[config.mk]
export PLATFORM = asap7
export DESIGN_NAME = pressure_controller_flat
export DESIGN_NICKNAME = d
export VERILOG_FILES = /design/src/rtl/airlock_pkg.sv /design/src/rtl/pressure_controller_if.sv /design/src/rtl/pressure_controller_ramp_timer.sv /design/src/rtl/pressure_controller.sv /design/src/flat_wrapper.sv
export SDC_FILE = /design/constraint.sdc
export NUM_CORES = 1
export LEC_CHECK = 0
export BUFFER_PORTS_ARGS = -buffer_cell BUFx2_ASAP7_75t_R
export CAP_MARGIN = 20
export CORE_MARGIN = 1
export CORE_UTILIZATION = 45
export CORNER = BC
export DETAILED_ROUTE_END_ITERATION = 10
export GPL_TIMING_DRIVEN = 1
export PLACE_DENSITY = 0.76
export SETUP_SLACK_MARGIN = 15.0
export SLEW_MARGIN = 10
export SYNTH_ARGS = -nofsm -noshare
export SYNTH_HDL_FRONTEND = slang
export SYNTH_HIERARCHICAL = 1
export SYNTH_MINIMUM_KEEP_SIZE = 0
export SYNTH_SLANG_ARGS = --single-unit
[constraint.sdc]
# times in ps, capacitances in fF
create_clock -name clock -period 382 [get_ports clock]
set_input_delay 76.4 -clock clock [delete_from_list [all_inputs] [get_ports clock]]
set_output_delay 76.4 -clock clock [all_outputs]
set_load 1 [all_outputs]
[src/rtl/airlock_pkg.sv]
// Shared airlock definitions: chamber state encoding and default ramp lengths,
// common to the pressure controller and the arrival/departure workflows.
package airlock_pkg;

   typedef enum logic [1:0] {
      LOW            = 2'b00,
      PRESSURIZING   = 2'b01,
      HIGH           = 2'b10,
      DEPRESSURIZING = 2'b11
   } state_e;

   localparam int PRESS_CYCLES_DEF   = 5;
   localparam int DEPRESS_CYCLES_DEF = 7;

   function automatic logic f_doors_closed(input logic od_closed, input logic id_closed);
      return od_closed & id_closed;
   endfunction

endpackage

[src/rtl/pressure_controller_if.sv]
// Request/door/status bundle between the workflow controllers (master)
// and the chamber-side pressure controller (slave).
interface pressure_controller_if;
   logic startPressurizing;
   logic startDepressurizing;
   logic odClosed;
   logic idClosed;
   logic isHighPressure;
   logic busy;
   logic pumpOn;
   logic ventOn;
   logic hold;
   logic done;
   logic reject;

   modport master (
      output startPressurizing, startDepressurizing, odClosed, idClosed,
      input  isHighPressure, busy, pumpOn, ventOn, hold, done, reject
   );

   modport slave (
      input  startPressurizing, startDepressurizing, odClosed, idClosed,
      output isHighPressure, busy, pumpOn, ventOn, hold, done, reject
   );
endinterface

[src/rtl/pressure_controller_ramp_timer.sv]
// Ramp cycle counter: counts enabled cycles from zero and flags when the
// count has reached the supplied limit (ramp length minus one).
module ramp_timer #(
   parameter int CNT_W = 8
) (
   input  logic             clock,
   input  logic             clear,
   input  logic             enable,
   input  logic [CNT_W-1:0] limit,
   output logic             terminal
);

   logic [CNT_W-1:0] r_cnt;

   always_ff @(posedge clock) begin
      if (clear) begin
         r_cnt <= '0;
      end else if (enable) begin
         if (terminal) r_cnt <= '0;
         else          r_cnt <= r_cnt + CNT_W'(1);
      end
   end

   assign terminal = (r_cnt == limit);

endmodule

[src/rtl/pressure_controller.sv]
// Chamber pressure responder: accepts pressurize/depressurize pulses, runs a
// timed pump/vent ramp under the door interlock and reports chamber state.
module pressure_controller
   import airlock_pkg::*;
#(
   parameter int PRESS_CYCLES   = PRESS_CYCLES_DEF,
   parameter int DEPRESS_CYCLES = DEPRESS_CYCLES_DEF,
   parameter int CNT_W          = 8,
   parameter int RESET_HIGH     = 1
) (
   input logic                  clock,
   input logic                  reset,
   pressure_controller_if.slave bus
);

   localparam state_e           RST_STATE = (RESET_HIGH != 0) ? HIGH : LOW;
   localparam logic [CNT_W-1:0] PRESS_LIM = CNT_W'(PRESS_CYCLES - 1);
   localparam logic [CNT_W-1:0] DEPR_LIM  = CNT_W'(DEPRESS_CYCLES - 1);

   state_e           r_state, w_state_nxt;
   logic             r_done, r_reject;
   logic             w_done_nxt, w_reject_nxt, w_accept;
   logic             w_doors, w_req, w_ramp, w_terminal;
   logic [CNT_W-1:0] w_limit;

   assign w_doors = f_doors_closed(bus.odClosed, bus.idClosed);
   assign w_req   = bus.startPressurizing | bus.startDepressurizing;
   assign w_ramp  = r_state[0];
   assign w_limit = (r_state == DEPRESSURIZING) ? DEPR_LIM : PRESS_LIM;

   // Counter restarts on reset and on every accepted request; it only advances
   // while ramping with both doors shut, so an open door freezes progress.
   ramp_timer #(.CNT_W(CNT_W)) u_timer (
      .clock    (clock),
      .clear    (reset | w_accept),
      .enable   (w_ramp & w_doors),
      .limit    (w_limit),
      .terminal (w_terminal)
   );

   always_ff @(posedge clock) begin
      if (reset) begin
         r_state  <= RST_STATE;
         r_done   <= 1'b0;
         r_reject <= 1'b0;
      end else begin
         r_state  <= w_state_nxt;
         r_done   <= w_done_nxt;
         r_reject <= w_reject_nxt;
      end
   end

   always_comb begin
      w_state_nxt  = r_state;
      w_accept     = 1'b0;
      w_done_nxt   = 1'b0;
      w_reject_nxt = 1'b0;
      case (r_state)
         LOW: begin
            if (bus.startPressurizing && !bus.startDepressurizing && w_doors) begin
               w_state_nxt = PRESSURIZING;
               w_accept    = 1'b1;
            end else begin
               w_reject_nxt = w_req;
            end
         end
         HIGH: begin
            if (bus.startDepressurizing && !bus.startPressurizing && w_doors) begin
               w_state_nxt = DEPRESSURIZING;
               w_accept    = 1'b1;
            end else begin
               w_reject_nxt = w_req;
            end
         end
         PRESSURIZING: begin
            w_reject_nxt = w_req;
            if (w_doors && w_terminal) begin
               w_state_nxt = HIGH;
               w_done_nxt  = 1'b1;
            end
         end
         DEPRESSURIZING: begin
            w_reject_nxt = w_req;
            if (w_doors && w_terminal) begin
               w_state_nxt = LOW;
               w_done_nxt  = 1'b1;
            end
         end
         default: w_state_nxt = RST_STATE;
      endcase
   end

   // Pressure level is the high state bit: HIGH and DEPRESSURIZING both read high.
   assign bus.isHighPressure = r_state[1];
   assign bus.busy           = w_ramp;
   assign bus.pumpOn         = (r_state == PRESSURIZING) & w_doors;
   assign bus.ventOn         = (r_state == DEPRESSURIZING) & w_doors;
   assign bus.hold           = w_ramp & ~w_doors;
   assign bus.done           = r_done;
   assign bus.reject         = r_reject;

endmodule

[src/flat_wrapper.sv]
// flat-port wrapper written by rule: the top's interface ports become plain ports
module pressure_controller_flat import airlock_pkg::*;
#(
   parameter int PRESS_CYCLES   = PRESS_CYCLES_DEF,
   parameter int DEPRESS_CYCLES = DEPRESS_CYCLES_DEF,
   parameter int CNT_W          = 8,
   parameter int RESET_HIGH     = 1
)
  (clock, reset, bus_startPressurizing, bus_startDepressurizing, bus_odClosed, bus_idClosed, bus_isHighPressure, bus_busy, bus_pumpOn, bus_ventOn, bus_hold, bus_done, bus_reject);
  pressure_controller_if bus_i ();
  input logic clock;
  input logic reset;
  input wire logic [$bits(bus_i.startPressurizing)-1:0] bus_startPressurizing;
  input wire logic [$bits(bus_i.startDepressurizing)-1:0] bus_startDepressurizing;
  input wire logic [$bits(bus_i.odClosed)-1:0] bus_odClosed;
  input wire logic [$bits(bus_i.idClosed)-1:0] bus_idClosed;
  output wire logic [$bits(bus_i.isHighPressure)-1:0] bus_isHighPressure;
  output wire logic [$bits(bus_i.busy)-1:0] bus_busy;
  output wire logic [$bits(bus_i.pumpOn)-1:0] bus_pumpOn;
  output wire logic [$bits(bus_i.ventOn)-1:0] bus_ventOn;
  output wire logic [$bits(bus_i.hold)-1:0] bus_hold;
  output wire logic [$bits(bus_i.done)-1:0] bus_done;
  output wire logic [$bits(bus_i.reject)-1:0] bus_reject;
  assign bus_i.startPressurizing = bus_startPressurizing;
  assign bus_i.startDepressurizing = bus_startDepressurizing;
  assign bus_i.odClosed = bus_odClosed;
  assign bus_i.idClosed = bus_idClosed;
  assign bus_isHighPressure = bus_i.isHighPressure;
  assign bus_busy = bus_i.busy;
  assign bus_pumpOn = bus_i.pumpOn;
  assign bus_ventOn = bus_i.ventOn;
  assign bus_hold = bus_i.hold;
  assign bus_done = bus_i.done;
  assign bus_reject = bus_i.reject;
  pressure_controller #(.PRESS_CYCLES(PRESS_CYCLES), .DEPRESS_CYCLES(DEPRESS_CYCLES), .CNT_W(CNT_W), .RESET_HIGH(RESET_HIGH)) u_core (.clock(clock), .reset(reset), .bus(bus_i));
endmodule
==> results of run 1 <==
==> routing by layer <==
layer | wire length [um] | GRT usage (%)
M6 | 0 | 0
M7 | 0 | 0
M5 | 13 | 3.18
M2 | 59 | 9.75
M3 | 63 | 8.13
M4 | 7 | 1.26
==> cell usage after synthesis <==
| cell | instances |
|---|---|
| AND2x2 | 4 |
| AND3x1 | 6 |
| AND3x2 | 1 |
| AND4x1 | 2 |
| AND4x2 | 4 |
| AO21x1 | 1 |
| AO21x2 | 1 |
| AOI21x1 | 1 |
| DFFHQNx1 | 12 |
| INVx1 | 7 |
| INVx2 | 1 |
| INVx4 | 1 |
| NAND2x1 | 3 |
| NAND3x1 | 1 |
| NOR2x1 | 2 |
| OA211x2 | 1 |
| OAI21x1 | 4 |
| OR2x2 | 2 |
| OR3x1 | 4 |
| OR4x1 | 1 |
| OR4x2 | 2 |
| TIEHIx1 | 1 |
| TIELOx1 | 1 |
| XNOR2x2 | 2 |
| XOR2x2 | 11 |
==> per-stage QoR <==
step           hold slack, ps   power, W  area [um2]  std cells  util, %
2_1_floorplan            48.3  0.0000574        10.3         81        -
3_3_place_gp             50.4  0.0000599        12.2        127     56.6
3_5_place_dp             50.0  0.0000599        12.2        127     56.6
4_1_cts                  50.1  0.0000843        12.4        130     57.6
5_1_grt                  50.4  0.0000859        12.4        130     57.6
6_report                 49.7  0.0000836        12.4        130     57.6
==> path summary, 6_finish.rpt <==
kind                                               from                      end  depth (start not counted)
worst min register to register  u_core/u_timer/r_cnt[6]  u_core/u_timer/r_cnt[6]                          2
worst max-delay path                       bus_odClosed               bus_ventOn                          4
worst min-delay path            u_core/u_timer/r_cnt[6]  u_core/u_timer/r_cnt[6]                          2
worst max register to register        u_core/r_state[1]        u_core/r_state[1]                          7
==> layout by cell type (no fill, tap or decap), types with 2 or more instances in the layout <==
cell type,count
OR3x1,4
OR4x2,2
TIELOx1,6
AND3x1,6
AND4x1,2
AND4x2,4
OAI21x1,4
BUFx2,15
NOR2x1,2
AND2x2,4
DFFHQNx1,12
OR2x2,2
XOR2x2,11
XNOR2x2,2
INVx1,7
NAND2x1,3
==> worst min-delay path: cells and delay by family (launching register included) <==
kind,cells,cell delay [ps]
and+or+nand+nor,1,13
AOI/OAI and AO/OA,1,7
DFF,1,43
==> sequential cells by signal, indices dropped and copies added, names as in the netlist <==
signal and cells:
u_core/u_timer/r_cnt 8, u_core/bus.reject 1, u_core/r_state 2, u_core/bus.done 1
==> cell families after synthesis <==
logic type / count (synthesis)
DFF: 12
xor gates and xnor gates: 13
and+or+nand+nor: 32
other: 2
buffers and inverters: 9
AOI/OAI and AO/OA: 8
==> report_power, final <==
part / internal (W) / switching (W)
sequential: 0.0000478 / 0.000000484
clock: 0.0000106 / 0.0000148
combinational: 0.00000539 / 0.00000456
total: 0.0000638 / 0.0000198
==> final cells by class <==
| type | instances | area [um2] | area share [%] |
|---|---|---|---|
| clock buffers | 3 | 0.219 | 1.76 |
| inverters | 9 | 0.452 | 3.64 |
| multi-input cells | 53 | 6.08 | 48.9 |
| flip-flops and latches | 12 | 3.50 | 28.2 |
| well taps | 34 | 0.991 | 7.98 |
| tie cells | 7 | 0.306 | 2.46 |
| repair buffers | 12 | 0.875 | 7.04 |
==> reports/metrics.csv, run 1 <==
metric,value,unit
setup_violations,0,
synthAdderAreaFrac,0,%
dieArea,45.4,um2
die_y,6.74,um
grt_pass1_wl,253,um
grt_pass1_vias,677,
grt_setup_unrepaired,false,
cts_buffers,3,
drv_cap,0,
required,306,ps
row_count,17,
drt_pass1_iterations,2,
cts_root_buf,BUFx2,
coreArea,21.6,um2
drc,0,
clock-sinks,12,
synthSimpleGateAreaFrac,30.7,%
setup_tns,0,ps
period_share,56.9,%
drive_above_1_share,46.9,%
syn_to_final_growth,22.8,%
cts-resized-gates,0,
overflow,0,
fin_nets,104,
slowest_stage,AND2x2,
viasPerCell,5.02,
power_density,6730,mW/mm2
clk_latency,29,ps
cpPeakStageDelay,21,ps
fin_skew,1.38,ps
cts_tree,done,
synth_comb_area_leader,simple AND/OR/NAND/NOR gates,
cts_setup_buffers,0,
worstPathCellList,"BUFx2, AND2x2, AND3x1, BUFx2",
grt_max_degree,9,
setup.worst_path.end_class,output port,
n_fill_cell,122,
hp-class,flop to flop,
routed_wl,143,um
crit_buf_inv,2,
diodes,0,
synth_warnings,34,
slew_viol_final,0,
cp_max_fo,7,
outcome,finished clean,
synth_seq_cells,12,
syn-mean-instance-area,0.133,um2
die_x,6.74,um
fmax,4600,MHz
irDropWorstVdd,1.61,mV
holdBufCountCts,0,
synth.distinct_cells,25,
yosys.area_share.xor_xnor,20.6,%
vias,653,
crit_type,primary input to output port,
final.setup.worst_slack,165,ps
dp_hpwl,121,um
wl_per_cell,1.10,um
synth_top_area_share,34.6,%
yosysSeqAreaShare,34.6,%
synthCells,76,
gp_congestion,0.459,
portBuffers,12,
p_leak,7.78,nW
track_usage,4.52,%
cpMostUsedCell,BUFx2,
cp_top_family,simple AND/OR/NAND/NOR gates,
initial_core_util,46.9,%
slew_headroom,85.4,%
syn_area,10.1,um2
period_minus_slack,217,ps
r2r_slack,179,ps
cts_buffer_depth,2,
pre_cts_ws,137,ps
ctsHtreeMaxLevel,1,
synth_area_leaders,"DFFHQNx1, XOR2x2, AND3x1",
synth_compound_area_share,8.79,%
finalHoldViolCount,0,
ios,13,
clk_pin_slew,15,ps
postRouteAntennaNets,0,
cp-start-kind,primary input,
synth.largest_area_cell,DFFHQNx1,
tightest_slew,46.6,ps
cp.arrival,141,ps
drt_iter0_markers,17,
No activity file was read; power rests on OpenSTA's default activity.
==> run 2: changes to the inputs <==
==> constraint.sdc (replaced) <==
# times in ps, capacitances in fF
create_clock -name clock -period 230 [get_ports clock]
set_input_delay 46 -clock clock [delete_from_list [all_inputs] [get_ports clock]]
set_output_delay 46 -clock clock [all_outputs]
set_load 1 [all_outputs]
==> run 2 against run 1 <==
Effect of this change: cell area increased by 1.6%; critical path depth up 3; via count rose by 6.9%; clock skew increased by 0.36 ps; largest cell class unchanged; largest power group unchanged.
==> reports/metrics.csv, run 2 (synthesis results as in run 1) <==
metric,value,unit,change
setup_violations,0,,unchanged
period_share,87.2,%,
cts_tree,done,,
drive_above_1_share,48.0,%,+1.1 points
cts_setup_buffers,0,,unchanged
slew_viol_final,0,,unchanged
dp_hpwl,122,um,+0.50%
drc,0,,unchanged
die_y,6.74,um,unchanged
m3_usage,8.64,%,+0.51 points
cts_root_buf,BUFx2,,
largest_reg_flops,8,,unchanged
fmax,4980,MHz,
mostFrequentLayoutCell,BUFx2,,
cp-start-kind,flop,,
dieArea,45.4,um2,unchanged
required,254,ps,-52 ps
drv_cap,0,,unchanged
cts_buffers,3,,unchanged
cp.arrival,224,ps,+83 ps
holdBufCountCts,0,,unchanged
crit_type,flop to flop,,
fin_skew,1.74,ps,+0.360 ps
vias,698,,+6.9%
regMostFlops,u_core/u_timer/r_cnt,,
syn_to_final_growth,24.8,%,
setup.worst_path.end_class,flop,,
row_count,17,,unchanged
setup_tns,0,ps,unchanged
ios,13,,unchanged
use_m2,9.68,%,-0.070 points
worstPathCellList,"NOR2x1, XOR2x2, AND4x1, AND2x2, AND3x1, XNOR2x2, NAND2x1",,
die_x,6.74,um,unchanged
holdWs,19.2,ps,-30.5 ps
track_usage,4.62,%,+0.10 points
final.setup.worst_slack,29.3,ps,-135 ps
fin_nets,105,,+0.96%
postRouteAntennaNets,0,,unchanged
grt_max_degree,9,,unchanged
grt_pass1_wl,254,um,+0.40%
wirelength_m2,58,um,-1.7%
slew_headroom,85.5,%,about the same
top_regs,"u_core/u_timer/r_cnt x8, u_core/r_state x2",,
ctsHtreeMaxLevel,1,,unchanged
placed_cells,128,,+0.79%
cpPeakStageDelay,54,ps,+33 ps
outcome,finished clean,,
grt_pass1_vias,685,,+1.2%
wl_m4,8,um,+14%
finalHoldViolCount,0,,unchanged
cts_buffer_depth,2,,unchanged
irDropWorstVdd,3.94,mV,+140%
p_total,0.000153,W,+83%
portBuffers,12,,unchanged
routed_wl,148,um,+3.5%
p_leak,7.97,nW,+2.5%
coreArea,21.6,um2,unchanged
grt_setup_unrepaired,false,,
clock-sinks,12,,unchanged
period_minus_slack,201,ps,
grt_use_m4,1.07,%,-0.19 points
initial_core_util,46.9,%,unchanged
gp_congestion,0.459,,about the same
final_cell_mix,"BUFx2, DFFHQNx1, XOR2x2, INVx1",,
viasPerCell,5.29,,+5.3%
clk_latency,31,ps,about the same
diodes,0,,unchanged
pre_cts_ws,16.1,ps,-121 ps
drt_pass1_iterations,2,,unchanged
slowest_stage,DFFHQNx1,,
n_fill_cell,118,,-3.3%
wl_per_cell,1.12,um,+1.9%
overflow,0,,unchanged
clk_pin_slew,17,ps,+2 ps
drt_iter0_markers,3,,-14
tightest_slew,46.4,ps,-0.184 ps
power_density,12100,mW/mm2,+80%
final_cell_count_no_fill,132,,+1.5%
wl_m3,70,um,+11%
top_usage_layer,M2,,
cts-resized-gates,0,,unchanged
hp-class,primary input to flop,,
cp_max_fo,5,,-2
==> run 2: changes by cell type in the layout (fill, tap and decap cells not counted) <==
cell | previous run | this run
BUFx4f | 0 | 1
BUFx3 | 0 | 1
==> run 2: power breakdown <==
part | switching (W) | total, W | internal, W
registers | 0.000000799 | 0.0000800 | 0.0000792
clock network | 0.0000281 | 0.0000561 | 0.0000280
logic | 0.00000767 | 0.0000166 | 0.00000895
total | 0.0000365 | 0.000153 | 0.000116
==> run 2: area by class of cell <==
class / count / area (um2) / area share, %
Sequential cell: 12 / 3.50 / 27.7
Timing Repair Buffer: 13 / 0.962 / 7.62
Multi-Input combinational cell: 53 / 6.08 / 48.2
Clock buffer: 4 / 0.335 / 2.66
Inverter: 9 / 0.452 / 3.58
Tie cell: 7 / 0.306 / 2.42
Tap cell: 34 / 0.991 / 7.85
==> run 2: path summary, 6_finish.rpt <==
kind	cells after the start	end	slack (ps)	from
worst max-delay path	7	u_core/r_state[1]	29	u_core/r_state[0]
worst min-delay path	2	u_core/r_state[0]	19	reset
worst max register to register	7	u_core/r_state[1]	29	u_core/r_state[0]
worst min register to register	2	u_core/u_timer/r_cnt[6]	50	u_core/u_timer/r_cnt[6]
==> run 2: through the flow <==
step	area [um2]	utilization [%]
after detailed placement	12.3	57.0
after global routing	12.6	58.6
final	12.6	58.6
after CTS	12.6	58.6
after floorplan	10.3	-
after global placement	12.3	57.0
==> run 2: worst max-delay path, delay by kind of cell, from the launching register on <==
kind          cells  cell delay (ps)
flops             1               54
simple gates      5               86
xor+xnor          2               52
==> run 2: layer usage <==
layer  share of wire [%]  vias up
M1                     -      292
M2                    39      362
M3                    47       28
M4                   5.4       16
M5                   7.4        0
M6                     0        0
M7                     0        -
==> run 3: changes to the inputs <==
--- a/config.mk
+++ b/config.mk
@@ -5,7 +5,7 @@
 export SDC_FILE = /design/constraint.sdc
 export NUM_CORES = 1
 export LEC_CHECK = 0
-export BUFFER_PORTS_ARGS = -buffer_cell BUFx2_ASAP7_75t_R
+export BUFFER_PORTS_ARGS = -buffer_cell BUFx4_ASAP7_75t_R
 export CAP_MARGIN = 20
 export CORE_MARGIN = 1
 export CORE_UTILIZATION = 45
==> run 3 against run 2 <==
Effect of this change: critical path type unchanged; first-iteration DRC count is 130% higher; critical endpoint unchanged; clock power is 25% lower; cell area is 2.5% higher; global-route usage is 0.55 points higher.
==> reports/metrics.csv, run 3 (synthesis results as in run 1) <==
metric,value,unit,change
outcome,finished clean,,
holdBufCountCts,0,,unchanged
vias,703,,+0.72%
postRouteAntennaNets,0,,unchanged
cts-resized-gates,0,,unchanged
clock-sinks,12,,unchanged
period_share,87.7,%,+0.47 points
regMostFlops,u_core/u_timer/r_cnt,,
clk_latency,30,ps,about the same
dp_hpwl,131,um,+7.9%
ios,13,,unchanged
clk_pin_slew,15,ps,-2 ps
n_fill_cell,113,,-4.2%
final_cell_count_no_fill,132,,unchanged
pre_cts_ws,21.3,ps,+5.22 ps
grt_pass1_wl,281,um,+11%
cp-start-kind,flop,,
diodes,0,,unchanged
routed_wl,161,um,+8.8%
power_density,10900,mW/mm2,-9.7%
die_y,6.74,um,unchanged
fin_nets,106,,+0.95%
period_minus_slack,202,ps,+1.07 ps
final.setup.worst_slack,28.3,ps,-1.07 ps
slowest_stage,DFFHQNx1,,
p_total,0.000141,W,-7.4%
setup_tns,0,ps,unchanged
cts_buffers,3,,unchanged
wl_per_cell,1.22,um,+8.8%
cp_max_fo,5,,unchanged
row_count,17,,unchanged
drt_iter0_markers,7,,+4
syn_to_final_growth,27.9,%,
cts_root_buf,BUFx2,,
crit_type,flop to flop,,
finalHoldViolCount,0,,unchanged
initial_core_util,46.9,%,unchanged
grt_setup_unrepaired,false,,
setup_violations,0,,unchanged
track_usage,5.17,%,+0.55 points
hp-class,primary input to flop,,
cts_setup_buffers,0,,unchanged
coreArea,21.6,um2,unchanged
final_area,12.9,um2,+2.5%
irDropWorstVdd,3.90,mV,-1.2%
dieArea,45.4,um2,unchanged
grt_max_degree,9,,unchanged
regArea,3.50,um2,unchanged
cpPeakStageDelay,54,ps,about the same
p_leak,8.42,nW,+5.7%
drive_above_1_share,48.0,%,unchanged
final_cell_mix,"BUFx4, DFFHQNx1, XOR2x2, INVx1",,
wirelength_m2,61,um,+5.2%
drv_cap,0,,unchanged
ctsHtreeMaxLevel,1,,unchanged
viasPerCell,5.33,,+0.72%
cts_buffer_depth,2,,unchanged
grt_pass1_vias,719,,+5.0%
required,252,ps,about the same
slew_headroom,85.3,%,-0.20 points
fmax,4960,MHz,-0.53%
worstPathCellList,"NOR2x1, XOR2x2, AND4x1, AND2x2, AND3x1, XNOR2x2, NAND2x1",,
overflow,0,,unchanged
wl_m4,8,um,unchanged
placed_cells,129,,+0.78%
multi_input_area,6.08,um2,unchanged
gp_congestion,0.459,,-0.13%
cp.arrival,224,ps,about the same
drt_pass1_iterations,4,,+2
tightest_slew,47.1,ps,+0.632 ps
portBuffers,12,,unchanged
die_x,6.74,um,unchanged
slew_viol_final,0,,unchanged
largest_reg_flops,8,,unchanged
cts_tree,done,,
fin_skew,1.53,ps,-0.212 ps
drc,0,,unchanged
setup.worst_path.end_class,flop,,
place_area,12.7,um2,+3.6%
top_regs,"u_core/u_timer/r_cnt x8, u_core/r_state x2",,
wl_m3,76,um,+8.6%
## run 3: cell types whose count changed in the layout (fill, tap and decap cells not counted)
cell / delta
BUFx4: +12
BUFx4f: -1
BUFx2: -12
BUFx3: +1
## run 3: worst max-delay path, delay by kind of cell (launching register included)
| family | cells | cell delay (ps) |
|---|---|---|
| flops | 1 | 54 |
| simple gates | 5 | 87 |
| xor+xnor | 2 | 52 |
## run 3: per-stage QoR
step / utilization, % / hold slack, ps
2_1_floorplan: - / 40.7
3_3_place_gp: 59.0 / 50.5
3_5_place_dp: 59.0 / 50.5
4_1_cts: 60.0 / 24.2
5_1_grt: 60.0 / 22.9
6_report: 60.0 / 25.0
## run 3: path summary, 6_finish.rpt
kind / startpoint / end / slack [ps] / cells past startpoint
worst min register to register: u_core/u_timer/r_cnt[6] / u_core/u_timer/r_cnt[6] / 50 / 2
worst max register to register: u_core/r_state[0] / u_core/r_state[1] / 28 / 7
worst min-delay path: reset / u_core/r_state[0] / 25 / 2
worst max-delay path: u_core/r_state[0] / u_core/r_state[1] / 28 / 7
## run 3: per-layer routing
layer	global-route usage, %	part of all wire [%]
M6	0	0
M2	10.8	38
M3	9.74	47
M4	0.875	5.0
M7	0	0
M5	4.08	9.3
## run 3: power breakdown
group / total [W] / switching, W / internal [W]
logic: 0.0000191 / 0.00000791 / 0.0000112
clock network: 0.0000421 / 0.0000245 / 0.0000177
registers: 0.0000802 / 0.000000827 / 0.0000794
total: 0.000141 / 0.0000332 / 0.000108
## run 3: final cells by class
type / count / area share [%]
flip-flops and latches: 12 / 27.0
inverters: 9 / 3.49
well taps: 34 / 7.66
clock buffers: 3 / 1.69
tie cells: 7 / 2.36
multi-input cells: 53 / 47.0
repair buffers: 14 / 10.8
